==> config.mk <==
export PLATFORM = ihp-sg13g2
export DESIGN_NAME = seq_detector_param_flat
export DESIGN_NICKNAME = d
export VERILOG_FILES = /design/src/rtl/seq_detector_param_if.sv /design/src/rtl/seq_detector_param.sv /design/src/flat_wrapper.sv
export SDC_FILE = /design/constraint.sdc
export NUM_CORES = 1
export LEC_CHECK = 0
export BUFFER_PORTS_ARGS = -buffer_cell sg13g2_buf_2
export CAP_MARGIN = 20
export CELL_PAD_IN_SITES_DETAIL_PLACEMENT = 0
export CELL_PAD_IN_SITES_GLOBAL_PLACEMENT = 1
export CORE_UTILIZATION = 41
export DETAILED_ROUTE_END_ITERATION = 6
export PLACE_DENSITY = 0.72
export SLEW_MARGIN = 10
export SYNTH_ARGS = -nofsm -noshare
export SYNTH_HDL_FRONTEND = slang
export SYNTH_SLANG_ARGS = --single-unit
==> constraint.sdc <==
create_clock -name clk -period 1.4 [get_ports clk]
set_input_delay 0 -clock clk [delete_from_list [all_inputs] [get_ports clk]]
set_output_delay 0 -clock clk [all_outputs]
set_load 0.01 [all_outputs]
==> src/rtl/seq_detector_param_if.sv <==
// Bundles the stream, configuration and status signals of seq_detector_param.
// With SEQDET_STICKY_EN defined the bundle also carries the sticky 'seen' flag.
interface seq_detector_param_if #(
    parameter int PAT_W = 8,
    parameter int LEN_W = 4,
    parameter int CNT_W = 8
);
    logic             in;
    logic             in_valid;
    logic             cfg_load;
    logic [PAT_W-1:0] pattern;
    logic [LEN_W-1:0] pat_len;
    logic             overlap;
    logic             clear;
    logic             out;
    logic [CNT_W-1:0] match_cnt;
    logic             armed;
`ifdef SEQDET_STICKY_EN
    logic             seen;

    modport master (
        output in, in_valid, cfg_load, pattern, pat_len, overlap, clear,
        input  out, match_cnt, armed, seen
    );
    modport slave (
        input  in, in_valid, cfg_load, pattern, pat_len, overlap, clear,
        output out, match_cnt, armed, seen
    );
`else
    modport master (
        output in, in_valid, cfg_load, pattern, pat_len, overlap, clear,
        input  out, match_cnt, armed
    );
    modport slave (
        input  in, in_valid, cfg_load, pattern, pat_len, overlap, clear,
        output out, match_cnt, armed
    );
`endif
endinterface

==> src/rtl/seq_detector_param.sv <==
// Runtime-programmable serial pattern detector with saturating match counter.
// Optional sticky 'seen' flag is enabled by defining SEQDET_STICKY_EN.
module seq_detector_param #(
    parameter int PAT_W = 8,
    parameter int LEN_W = 4,
    parameter int CNT_W = 8
) (
    input logic                clk,
    input logic                rstn,
    seq_detector_param_if.slave bus
);

    typedef enum logic [1:0] {DISARMED, HUNT, COMPARE} state_t;

    state_t           state_q, state_d;
    logic [PAT_W-1:0] hist_q, hist_d;
    logic [PAT_W-1:0] pat_q, pat_d;
    logic [LEN_W-1:0] len_q, len_d;
    logic [LEN_W-1:0] fill_q, fill_d;
    logic             ovl_q, ovl_d;
    logic             out_q, out_d;
    logic [CNT_W-1:0] cnt_q, cnt_d;
`ifdef SEQDET_STICKY_EN
    logic             seen_q, seen_d;
`endif

    logic [PAT_W-1:0] hist_n;
    logic [LEN_W-1:0] fill_n;
    logic [LEN_W-1:0] len_clamped;
    logic [PAT_W-1:0] mask;
    logic             match;

    always_comb begin
        state_d = state_q;
        hist_d  = hist_q;
        pat_d   = pat_q;
        len_d   = len_q;
        fill_d  = fill_q;
        ovl_d   = ovl_q;
        out_d   = 1'b0;
        cnt_d   = cnt_q;
`ifdef SEQDET_STICKY_EN
        seen_d  = seen_q;
`endif
        match   = 1'b0;

        hist_n = {hist_q[PAT_W-2:0], bus.in};
        fill_n = (fill_q < LEN_W'(PAT_W)) ? fill_q + LEN_W'(1) : fill_q;
        len_clamped = (bus.pat_len > LEN_W'(PAT_W)) ? LEN_W'(PAT_W) : bus.pat_len;
        for (int i = 0; i < PAT_W; i++) begin
            mask[i] = (i < int'(len_q));
        end

        // fill counts only bits received since the last restart, so stale history never matches
        if (bus.cfg_load) begin
            pat_d   = bus.pattern;
            len_d   = len_clamped;
            ovl_d   = bus.overlap;
            fill_d  = '0;
            state_d = (len_clamped == '0) ? DISARMED : HUNT;
        end else if (bus.in_valid) begin
            hist_d = hist_n;
            fill_d = fill_n;
            if (state_q != DISARMED) begin
                match = (fill_n >= len_q) && ((hist_n & mask) == (pat_q & mask));
                if (match && !ovl_q) begin
                    fill_d  = '0;
                    state_d = HUNT;
                end else begin
                    state_d = (fill_n >= len_q) ? COMPARE : HUNT;
                end
            end
        end

        if (match) begin
            out_d = 1'b1;
            if (cnt_q != '1) begin
                cnt_d = cnt_q + CNT_W'(1);
            end
`ifdef SEQDET_STICKY_EN
            seen_d = 1'b1;
`endif
        end

        if (bus.clear) begin
            cnt_d = '0;
`ifdef SEQDET_STICKY_EN
            seen_d = 1'b0;
`endif
        end
    end

    always_ff @(posedge clk or negedge rstn) begin
        if (!rstn) begin
            state_q <= DISARMED;
            hist_q  <= '0;
            pat_q   <= '0;
            len_q   <= '0;
            fill_q  <= '0;
            ovl_q   <= 1'b0;
            out_q   <= 1'b0;
            cnt_q   <= '0;
`ifdef SEQDET_STICKY_EN
            seen_q  <= 1'b0;
`endif
        end else begin
            state_q <= state_d;
            hist_q  <= hist_d;
            pat_q   <= pat_d;
            len_q   <= len_d;
            fill_q  <= fill_d;
            ovl_q   <= ovl_d;
            out_q   <= out_d;
            cnt_q   <= cnt_d;
`ifdef SEQDET_STICKY_EN
            seen_q  <= seen_d;
`endif
        end
    end

    assign bus.out       = out_q;
    assign bus.match_cnt = cnt_q;
    assign bus.armed     = (state_q != DISARMED);
`ifdef SEQDET_STICKY_EN
    assign bus.seen      = seen_q;
`endif

endmodule
==> src/flat_wrapper.sv <==
// flat-port wrapper written by rule: the top's interface ports become plain ports
module seq_detector_param_flat 
#(
    parameter int PAT_W = 8,
    parameter int LEN_W = 4,
    parameter int CNT_W = 8
)
  (clk, rstn, bus_in, bus_in_valid, bus_cfg_load, bus_pattern, bus_pat_len, bus_overlap, bus_clear, bus_out, bus_match_cnt, bus_armed);
  seq_detector_param_if #(.PAT_W(PAT_W), .LEN_W(LEN_W), .CNT_W(CNT_W)) bus_i ();
  input logic clk;
  input logic rstn;
  input wire logic [$bits(bus_i.in)-1:0] bus_in;
  input wire logic [$bits(bus_i.in_valid)-1:0] bus_in_valid;
  input wire logic [$bits(bus_i.cfg_load)-1:0] bus_cfg_load;
  input wire logic [$bits(bus_i.pattern)-1:0] bus_pattern;
  input wire logic [$bits(bus_i.pat_len)-1:0] bus_pat_len;
  input wire logic [$bits(bus_i.overlap)-1:0] bus_overlap;
  input wire logic [$bits(bus_i.clear)-1:0] bus_clear;
  output wire logic [$bits(bus_i.out)-1:0] bus_out;
  output wire logic [$bits(bus_i.match_cnt)-1:0] bus_match_cnt;
  output wire logic [$bits(bus_i.armed)-1:0] bus_armed;
  assign bus_i.in = bus_in;
  assign bus_i.in_valid = bus_in_valid;
  assign bus_i.cfg_load = bus_cfg_load;
  assign bus_i.pattern = bus_pattern;
  assign bus_i.pat_len = bus_pat_len;
  assign bus_i.overlap = bus_overlap;
  assign bus_i.clear = bus_clear;
  assign bus_out = bus_i.out;
  assign bus_match_cnt = bus_i.match_cnt;
  assign bus_armed = bus_i.armed;
  seq_detector_param #(.PAT_W(PAT_W), .LEN_W(LEN_W), .CNT_W(CNT_W)) u_core (.clk(clk), .rstn(rstn), .bus(bus_i));
endmodule
==> results of run 1 <==
==> timing repair <==
| action | 4_1_cts | 5_1_grt |
|---|---|---|
| setup buffers | 1 | 4 |
| setup endpoints to repair | 8 | 14 |
| gates resized for setup | 2 | 12 |
| hold endpoints to repair | 20 | 0 |
| pin swaps | 4 | 10 |
| hold buffers | 20 | 0 |
==> cell families after synthesis <==
family	count (synthesis)
AO/OA/AOI/OAI	36
XOR/XNOR	9
multiplexers	19
AND/OR/NAND/NOR	70
buffers and inverters	16
flip-flops	35
==> per-stage QoR <==
stage | instance area, um^2 | worst slack [ps]
after floorplan | 3330 | 19.9
after global placement | 3710 | 33.4
after detailed placement | 3710 | -44.9
after CTS | 4210 | 5.40
after global routing | 4290 | -88.1
final | 4290 | -11.8
==> registers in the layout, indices dropped and copies added, names as in the netlist <==
register,flops
u_core.bus.match_cnt,8
u_core.pat_q,8
u_core.hist_q,7
u_core.fill_q,4
u_core.len_q,4
u_core.state_q,2
u_core.bus.out,1
u_core.ovl_q,1
==> worst min-delay path, cell delays in order <==
cell      delay, ps
buf_2            90
nand3b_1         80
o21ai_1          50
==> metal layers <==
layer / track usage (%) / vias to the layer above / routed length (um)
Metal1: - / 849 / -
Metal2: 15.2 / 686 / 3710
Metal3: 9.06 / 16 / 2690
Metal4: 0 / 0 / 94
Metal5: 0 / - / 0
==> final timing paths <==
path	start	end	slack (ps)	cells after the start
max in group asynchronous	rstn	u_core.hist_q[3]	550	4
hold / removal	bus_cfg_load	u_core.fill_q[2]	30	3
min in group asynchronous	rstn	u_core.bus.match_cnt[2]	340	2
setup reg to reg	u_core.len_q[0]	u_core.bus.match_cnt[0]	-10	8
setup / recovery	u_core.len_q[0]	u_core.bus.match_cnt[0]	-10	8
hold reg to reg	u_core.state_q[0]	u_core.state_q[1]	320	2
==> where the power goes <==
group	internal [mW]	switching, mW
combinational	0.202	0.167
clock	0.246	0.228
sequential	1.50	0.0653
total	1.95	0.460
==> cells in the final DEF, fill, tap and decap left out <==
master,instances
buf_2,33
dfrbpq_1,31
buf_1,24
dlygate4sd3_1,20
mux2_1,19
o21ai_1,17
inv_1,13
nor2_1,10
buf_4,10
nand3_1,9
nand2_1,8
a21oi_1,8
xor2_1,8
nor2b_1,6
nand2b_1,5
nand3b_1,5
or2_1,4
a21o_1,4
a221oi_1,4
nor3_1,4
dfrbpq_2,4
and2_1,3
nor4_2,3
a22oi_1,2
nand2_2,2
or3_1,2
xnor2_1,1
and2_2,1
nand2b_2,1
nand4_1,1
and4_1,1
and3_1,1
or3_2,1
a21oi_2,1
nor3_2,1
nor4_1,1
or4_1,1
==> cell type report <==
class,instances,share of cell area [%]
repair buffers,78,19.0
multi-input cells,134,36.2
clock inverters,5,0.634
inverters,8,1.01
flip-flops and latches,35,40.1
clock buffers,9,3.04
==> summary.txt, run 1 <==
Setup path
  – CP Launch Type: flip-flop
  – Crit-path max cell delay: 190 ps
  – Critical Path Sink Type: flip-flop
  – Worst Path Arrival: 1510 ps
  – Crit path max-delay cell type: dfrbpq_2
  – Cells along the critical path: or2_1 -> a21o_1 -> a221oi_1 -> a21oi_1 -> and2_2 -> buf_2 -> or3_2 -> a21oi_2
  – Critical Path RT: 1500 ps
  – Worst Setup Path Type: flip-flop to flip-flop
  – Critical path buffer and inverter count: 1
  – Top delay family on crit path: compound AO/OA/AOI/OAI gates
  – Max FO, Critical Path: 6

Min path
  – Worst min-delay path category: input port to flip-flop

Detailed routing
  – Wirelength per Cell: 24.1 um
  – Vias per std cell: 5.77
  – Router iterations before antenna repair: 4
  – DRT iter0 DRCs: 63
  – Via count: 1,551
  – Drc violations: 0
  – Routed WL: 6490 um
  – Antenna-violating nets left: 0

Floorplanning
  – Starting Density: 42.7%
  – Core Region: 7800 um^2
  – Num ports: 29
  – Tap cells: 0
  – Die Area: 15,700 um^2
  – Die Y: 125 um
  – Die W: 125 um
  – Core Rows: 23

Logic synthesis
  – Post-synthesis simple-gate area fraction: 20.1%
  – Multiplexer area fraction after synthesis: 10.4%
  – Syn nets: 204
  – Avg Cell Area, Syn: 18.0 um^2
  – Synth unique cells: 30
  – Synth warn: 1
  – XOR/XNOR share of the synthesized area: 3.92%
  – Synth Register Bits: 35
  – Synth Flop Type: dfrbpq_1
  – Post-Synthesis Cells: 185
  – Area share of the largest cell type after synthesis: 51.5%
  – Largest family of logic cells by synthesized area: simple AND/OR/NAND/NOR gates
  – Most common cell in the netlist: dfrbpq_1
  – Commonest cells post-synth: 35 x dfrbpq_1, 19 x mux2_1, 17 x o21ai_1
  – Compound-Gate Fraction of Synth Area: 11.0%
  – Main area contributors after synthesis: dfrbpq_1 51%, mux2_1 10%, o21ai_1 4.6%
  – Leading area contributor after synthesis: dfrbpq_1
  – Mapped Area: 3330 um^2
  – Seq/Total Area, Yosys: 51.5%

GRT
  – Grt total ovfl: 0
  – Largest net degree at the start of global routing: 9
  – GRT Resource Usage Total: 5.87%
  – First-pass GRT wire length: 10,100 um
  – Number of global-route vias before repair: 1,625
  – Initial antenna violation count: 0

CTS
  – Clock buffer depth: 2
  – Clk sinks: 35
  – CTS buffer count: 9
  – # H-tree levels: 3
  – Clk Latency, worst-skew pair: 220 ps
  – Clock-pin transition on the worst setup and hold timing paths: 40 ps
  – CTS tree: built
  – Root Driver: buf_4

Timing
  – Max-fanout violation count: 0
  – Worst-Margin Slew: 236 ps
  – Max-slew violations: 0
  – Final Setup Violations: 3
  – Max Freq: 708 MHz
  – Crit share post-route: 101%
  – Final Hold Fails: 0
  – Fin Hold WS: 34.9 ps
  – Final worst slack: -11.8 ps
  – Minimum clock period: 1410 ps
  – Max_slew headroom: 90.6%
  – Setup TNS: -23.9 ps
  – RSZ-0062 raised after global routing: true
  – Worst Skew: 4.39 ps

Layout
  – Fillers: 445
  – Ant diodes: 0
  – Layout overhead on the synthesized area: 28.9%
  – Nets@finish: 285
  – Final Non-Filler Cells: 269
  – Register area: 1720 um^2
  – Share of cells above drive strength 1: 21.2%
  – Post-layout util: 55.0%
  – Area of the multi-input gates: 1550 um^2

Pwr
  – Pwr/cell area: 561 nW/um^2
  – VDD IR-drop max: 3570 uV
  – Total Power: 2.41 mW
  – Pleak: 243 nW

Placed design
  – Routability congestion estimate: 0.501
  – DP Cell Count: 230
  – Post-DP HPWL: 4790 um
  – Port buffer count: 28

Flow run
  – MaxCap Viol Count: 0

Outcome
  – Status: finished, violations left
  – Failing checks: negative setup slack
(Power assumes the default switching activity.)
==> run 2, diff against run 1 <==
Settings changed: CTS_BUF_LIST set to sg13g2_buf_16.
==> summary.txt, run 2 (same netlist as run 1, synthesis figures left out) <==
Setup path
  – Crit-path max cell delay: 190 ps (about the same)
  – Worst R2R Path Depth: 7 (-1)
  – Crit path max-delay cell type: mux2_1
  – Critical Path RT: 1440 ps (-60 ps)
  – Cells along the critical path: or2_1 -> a21o_1 -> a221oi_1 -> a21oi_1 -> and2_2 -> nor4_2 -> mux2_1
  – Critical path buffer and inverter count: 0 (-1)
  – Worst Setup Path Type: flip-flop to flip-flop
  – Worst Path Arrival: 1430 ps (-80 ps)
  – Critical Path Sink Type: flip-flop
  – CP Launch Type: flip-flop
  – Max FO, Critical Path: 6 (unchanged)
  – Crit path depth: 7 (-1)
  – Top delay family on crit path: simple AND/OR/NAND/NOR gates

Detailed routing
  – Metal2 WL: 3450 um (-7.0%)
  – Drc violations: 0 (unchanged)
  – Routed WL: 6210 um (-4.3%)
  – Metal4 Wirelength: 94 um (unchanged)
  – Via count: 1,491 (-3.9%)
  – Routed length on Metal3: 2670 um (-0.86%)
  – Antenna-violating nets left: 0 (unchanged)
  – Router iterations before antenna repair: 4 (unchanged)
  – DRT iter0 DRCs: 64 (+1.6%)
  – Wirelength per Cell: 25.0 um (+3.8%)
  – Vias per std cell: 6.01 (+4.3%)

Floorplanning
  – Die Area: 15,700 um^2 (unchanged)
  – Die W: 125 um (unchanged)
  – Num ports: 29 (unchanged)
  – Starting Density: 42.7% (unchanged)
  – Core Rows: 23 (unchanged)
  – Tap cells: 0 (unchanged)
  – Core Region: 7800 um^2 (unchanged)
  – Die Y: 125 um (unchanged)

Pwr
  – Clock power share: 40.4% (+21 points)
  – Pleak: 247 nW (+1.8%)
  – Internal power: 2.62 mW (+35%)
  – NetSw: 0.570 mW (+24%)
  – Total Power: 3.19 mW (+33%)
  – Comb power frac: 10.5% (-4.8 points)
  – Pwr/cell area: 752 nW/um^2 (+34%)
  – Net Sw Frac: 17.8% (-1.3 points)
  – Seq pwr share: 49.1% (-16 points)
  – VDD IR-drop max: 5810 uV (+63%)

CTS
  – Clock-pin transition on the worst setup and hold timing paths: 20 ps (-20 ps)
  – Root Driver: buf_16
  – # H-tree levels: 3 (unchanged)
  – CTS buffer count: 9 (unchanged)
  – Clk sinks: 35 (unchanged)
  – Clk Latency, worst-skew pair: 160 ps (-60 ps)
  – CTS tree: built
  – Clock buffer depth: 2 (unchanged)

GRT
  – Largest net degree at the start of global routing: 9 (unchanged)
  – First-pass GRT wire length: 9730 um (-4.0%)
  – GR Util Metal2: 15.0% (-0.15 points)
  – Metal4 Usage GRT: 0% (unchanged)
  – GRT Resource Usage Total: 5.73% (-0.14 points)
  – Busiest grt layer: Metal2
  – Initial antenna violation count: 0 (unchanged)
  – Grt total ovfl: 0 (unchanged)
  – Number of global-route vias before repair: 1,540 (-5.2%)
  – Metal3 Use GR: 8.70% (-0.36 points)

Timing
  – Worst-Margin Slew: 239 ps (+2.88 ps)
  – Final Setup Violations: 0 (-3)
  – Setup TNS: 0 ps (+23.9 ps)
  – RSZ-0062 raised after global routing: true
  – Max Freq: 719 MHz (+1.5%)
  – Worst Skew: 1.67 ps (-2.72 ps)
  – Final worst slack: 9.01 ps (+20.8 ps)
  – Crit share post-route: 99.4% (-1.5 points)
  – Minimum clock period: 1390 ps (-20.8 ps)
  – Max-slew violations: 0 (unchanged)
  – Final Hold Fails: 0 (unchanged)
  – Max-fanout violation count: 0 (unchanged)
  – Fin Hold WS: 14.1 ps (-20.8 ps)
  – Max_slew headroom: 90.5% (-0.11 points)

Outcome
  – Status: finished clean

Layout
  – Post-layout util: 54.5% (-0.56 points)
  – Ant diodes: 0 (unchanged)
  – Commonest cells after routing, fill and taps aside: 32 x buf_2, 31 x dfrbpq_1, 22 x buf_1
  – Commonest non-fill, non-tap cell in the layout: buf_2
  – Layout overhead on the synthesized area: 27.6%
  – Final Cell Area: 4250 um^2 (-1.0%)
  – Final Non-Filler Cells: 248 (-7.8%)
  – Nets@finish: 264 (-7.4%)
  – Share of cells above drive strength 1: 22.6% (+1.4 points)

Flow run
  – MaxCap Viol Count: 0 (unchanged)

Min path
  – Worst Hold Depth: 3 (unchanged)
  – Worst min-delay path category: input port to flip-flop

Placed design
  – Dpl ws: -44.9 ps (unchanged)
  – Routability congestion estimate: 0.501 (unchanged)
  – Post-DP HPWL: 4790 um (unchanged)
  – DP Cell Count: 230 (unchanged)
  – Area after DPL: 3710 um^2 (unchanged)
  – Port buffer count: 28 (unchanged)
-- run 2: cell count changes in the layout (fill, tap and decap cells not counted) --
cell | previous run | this run
buf_8 | 0 | 1
dlygate4sd3_1 | 20 | 1
buf_1 | 24 | 22
buf_16 | 0 | 9
buf_4 | 10 | 1
nor4_1 | 1 | 2
nor4_2 | 3 | 2
buf_2 | 33 | 32
-- run 2: cell type report --
class / instances / area (um^2)
timing repair buffer: 57 / 504
sequential: 35 / 1720
clock inverter: 5 / 27.2
clock buffer: 9 / 408
multi-input combinational: 134 / 1540
inverter: 8 / 43.5
fill: 450 / 3550
-- run 2: layer usage --
layer | share of wire [%] | vias up
Metal5 | 0 | -
Metal4 | 1.5 | 0
Metal3 | 43 | 17
Metal2 | 56 | 668
Metal1 | - | 806
-- run 2: repair_timing --
item,CTS,global route
gates resized for setup,2,12
endpoints found under the setup margin,5,13
pin swaps,2,11
hold buffers,1,0
hold endpoints to repair,1,0
setup buffers,1,2
-- run 2: power groups by stage --
stage                     combinational [mW]  clock, mW  sequential, mW
after floorplan                        0.211          0            1.56
after global placement                 0.305          0            1.57
after detailed placement               0.309          0            1.58
after CTS                              0.318       1.31            1.57
after global routing                   0.371       1.35            1.58
final                                  0.335       1.29            1.57
-- run 2: worst min-delay path: stages --
cell,delay [ps]
buf_2,60
nand2_1,40
o21ai_1,40
-- run 2: final timing paths --
check / start / to / slack, ps
setup / recovery: u_core.len_q[0] / u_core.bus.match_cnt[3] / 9
hold / removal: bus_overlap / u_core.ovl_q / 10
setup reg to reg: u_core.len_q[0] / u_core.bus.match_cnt[3] / 9
hold reg to reg: u_core.state_q[0] / u_core.state_q[1] / 320
max in group asynchronous: rstn / u_core.pat_q[5] / 860
min in group asynchronous: rstn / u_core.bus.match_cnt[2] / 40
==> run 3, diff against run 2 <==
Settings changed: CORE_UTILIZATION 41 to 43, CTS_BUF_LIST sg13g2_buf_16 to sg13g2_buf_2, HOLD_SLACK_MARGIN set to 0.12, PLACE_DENSITY 0.72 to 0.76.
==> summary.txt, run 3 (same netlist as run 1, synthesis figures left out) <==
Layout
  – Commonest cells after routing, fill and taps aside: 38 x buf_2, 34 x buf_1, 32 x dfrbpq_1
  – Register area: 1720 um^2 (-0.11%)
  – Share of cells above drive strength 1: 19.6% (-3.0 points)
  – Post-layout util: 59.2% (+4.8 points)
  – Final Non-Filler Cells: 276 (+11%)
  – Area of the multi-input gates: 1560 um^2 (+0.82%)
  – Fillers: 398 (-12%)
  – Layout overhead on the synthesized area: 29.2%
  – Commonest non-fill, non-tap cell in the layout: buf_2
  – Nets@finish: 292 (+11%)
  – Ant diodes: 0 (unchanged)

Min path
  – Worst Hold Depth: 4 (+1)
  – Worst min-delay path category: input port to flip-flop
  – Worst Hold End: u_core.ovl_q
  – HP Start: bus_overlap

GRT
  – Largest net degree at the start of global routing: 9 (unchanged)
  – GRT Resource Usage Total: 6.03% (+0.30 points)
  – Grt total ovfl: 0 (unchanged)
  – First-pass GRT wire length: 10,300 um (+6.4%)
  – Initial antenna violation count: 0 (unchanged)
  – Number of global-route vias before repair: 1,701 (+10%)

Placed design
  – Post-DP HPWL: 4780 um (-0.19%)
  – Port buffer count: 28 (unchanged)
  – DP Cell Count: 232 (+0.87%)
  – Routability congestion estimate: 0.502 (+0.22%)

Pwr
  – Pwr/cell area: 534 nW/um^2 (-29%)
  – Net Sw Frac: 19.9% (+2.0 points)
  – Seq pwr share: 67.5% (+18 points)
  – Internal power: 1.84 mW (-30%)
  – VDD IR-drop max: 3040 uV (-48%)
  – Clock power share: 15.8% (-25 points)
  – NetSw: 0.457 mW (-20%)
  – Total Power: 2.30 mW (-28%)
  – Comb power frac: 16.7% (+6.2 points)
  – Pleak: 209 nW (-15%)

Timing
  – Minimum clock period: 1420 ps (+33.5 ps)
  – Crit share post-route: 102% (+2.4 points)
  – Fin Hold WS: 286 ps (+272 ps)
  – Worst-Margin Slew: 251 ps (+11.7 ps)
  – Worst Skew: 5.44 ps (+3.77 ps)
  – Max Freq: 702 MHz (-2.4%)
  – Max-slew violations: 0 (unchanged)
  – Final Hold Fails: 0 (unchanged)
  – Max_slew headroom: 90.0% (-0.47 points)
  – RSZ-0062 raised after global routing: true
  – Final worst slack: -24.5 ps (-33.5 ps)
  – Final Setup Violations: 4 (+4)
  – Setup TNS: -72.1 ps (-72.1 ps)
  – Max-fanout violation count: 0 (unchanged)

Outcome
  – Status: finished, violations left
  – Failing checks: negative setup slack

Setup path
  – Crit-path max cell delay: 200 ps (about the same)
  – Worst Setup Path Type: flip-flop to flip-flop
  – Worst R2R Path Depth: 10 (+3)
  – Crit path max-delay cell type: dfrbpq_2
  – Critical Path RT: 1520 ps (+80 ps)
  – Max FO, Critical Path: 3 (-3)
  – Worst Path Arrival: 1540 ps (+110 ps)
  – Reg2reg setup slack: -20 ps (-30 ps)
  – Critical register-to-register path startpoint: u_core.len_q[3]
  – Critical Path Sink Type: flip-flop
  – Cells along the critical path: buf_1 -> or2_1 -> o21ai_1 -> nand3_1 -> a221oi_1 -> buf_2 -> nand2_2 -> buf_4 -> or3_2 -> a21oi_1
  – CP Launch Type: flip-flop
  – R2R Path End: u_core.bus.match_cnt[0]

Detailed routing
  – Antenna-violating nets left: 0 (unchanged)
  – Wirelength per Cell: 23.4 um (-6.7%)
  – Drc violations: 0 (unchanged)
  – Router iterations before antenna repair: 4 (unchanged)
  – Routed WL: 6450 um (+3.8%)
  – DRT iter0 DRCs: 77 (+20%)
  – Vias per std cell: 5.94 (-1.2%)
  – Via count: 1,640 (+10%)

Floorplanning
  – Die Area: 15,100 um^2 (-3.4%)
  – Core Region: 7260 um^2 (-6.9%)
  – Num ports: 29 (unchanged)
  – Die W: 123 um (-1.7%)
  – Die Y: 123 um (-1.7%)
  – Tap cells: 0 (unchanged)
  – Core Rows: 22 (-4.3%)
  – Starting Density: 45.8% (+3.2 points)

CTS
  – CTS buffer count: 9 (unchanged)
  – # H-tree levels: 3 (unchanged)
  – Clock buffer depth: 2 (unchanged)
  – Root Driver: buf_2
  – Clk sinks: 35 (unchanged)
  – Clk Latency, worst-skew pair: 250 ps (+90 ps)
  – CTS tree: built
  – Clock-pin transition on the worst setup and hold timing paths: 60 ps (+40 ps)

Flow run
  – MaxCap Viol Count: 0 (unchanged)
## run 3: changes by cell type in the layout (fill, tap and decap cells not counted), sizes merged
cell and delta:
buf +10, dlygate4sd3 +18
## run 3: power groups by stage
| stage | Clock [mW] | Sequential [mW] | Combinational, mW |
|---|---|---|---|
| 2_1_floorplan | 0 | 1.56 | 0.211 |
| 3_3_place_gp | 0 | 1.57 | 0.309 |
| 3_5_place_dp | 0 | 1.57 | 0.316 |
| 4_1_cts | 0.375 | 1.55 | 0.352 |
| 5_1_grt | 0.415 | 1.56 | 0.428 |
| 6_report | 0.364 | 1.55 | 0.383 |
## run 3: repair_timing
action	in CTS	in global routing
hold buffers	19	0
endpoints found under the setup margin	10	15
gates resized for setup	1	14
hold endpoints to repair	26	0
setup buffers	0	11
pin swaps	0	16
## run 3: cell type report
| class | count | area share (%) |
|---|---|---|
| multi-input combinational | 134 | 36.2 |
| inverter | 8 | 1.01 |
| timing repair buffer | 85 | 20.3 |
| sequential | 35 | 40.0 |
| clock inverter | 5 | 0.633 |
| clock buffer | 9 | 1.90 |
## run 3: stage by stage
step	instance area [um^2]	worst slack [ps]
floorplan	3330	19.9
global placement	3720	-14.7
detailed placement	3720	-51.4
CTS	4140	-38.9
global route	4300	-163
finish	4300	-24.5
## run 3: critical path, delay by kind of cell (launching register included)
family | cells | cell delay [ps]
and+or+nand+nor | 4 | 480
AOI/OAI and AO/OA | 3 | 310
buffers and inverters | 3 | 300
DFF | 1 | 200
## run 3: metal layers
| layer | wire length (um) | GRT usage (%) | vias to the layer above |
|---|---|---|---|
| Metal1 | - | - | 859 |
| Metal2 | 3320 | 14.7 | 745 |
| Metal3 | 2940 | 10.0 | 36 |
| Metal4 | 189 | 0 | 0 |
| Metal5 | 0 | 0 | - |
## run 3: how the worst max path moves through the flow
stage	from	cells past startpoint	end	slack, ps
floorplan	u_core.len_q[1]	7	u_core.bus.match_cnt[2]	20
global placement	u_core.len_q[1]	8	u_core.fill_q[3]	-10
detailed placement	u_core.len_q[1]	8	u_core.fill_q[1]	-50
CTS	u_core.len_q[1]	8	u_core.fill_q[0]	-40
global route	u_core.len_q[3]	9	u_core.bus.match_cnt[3]	-160
finish	u_core.len_q[3]	10	u_core.bus.match_cnt[0]	-20
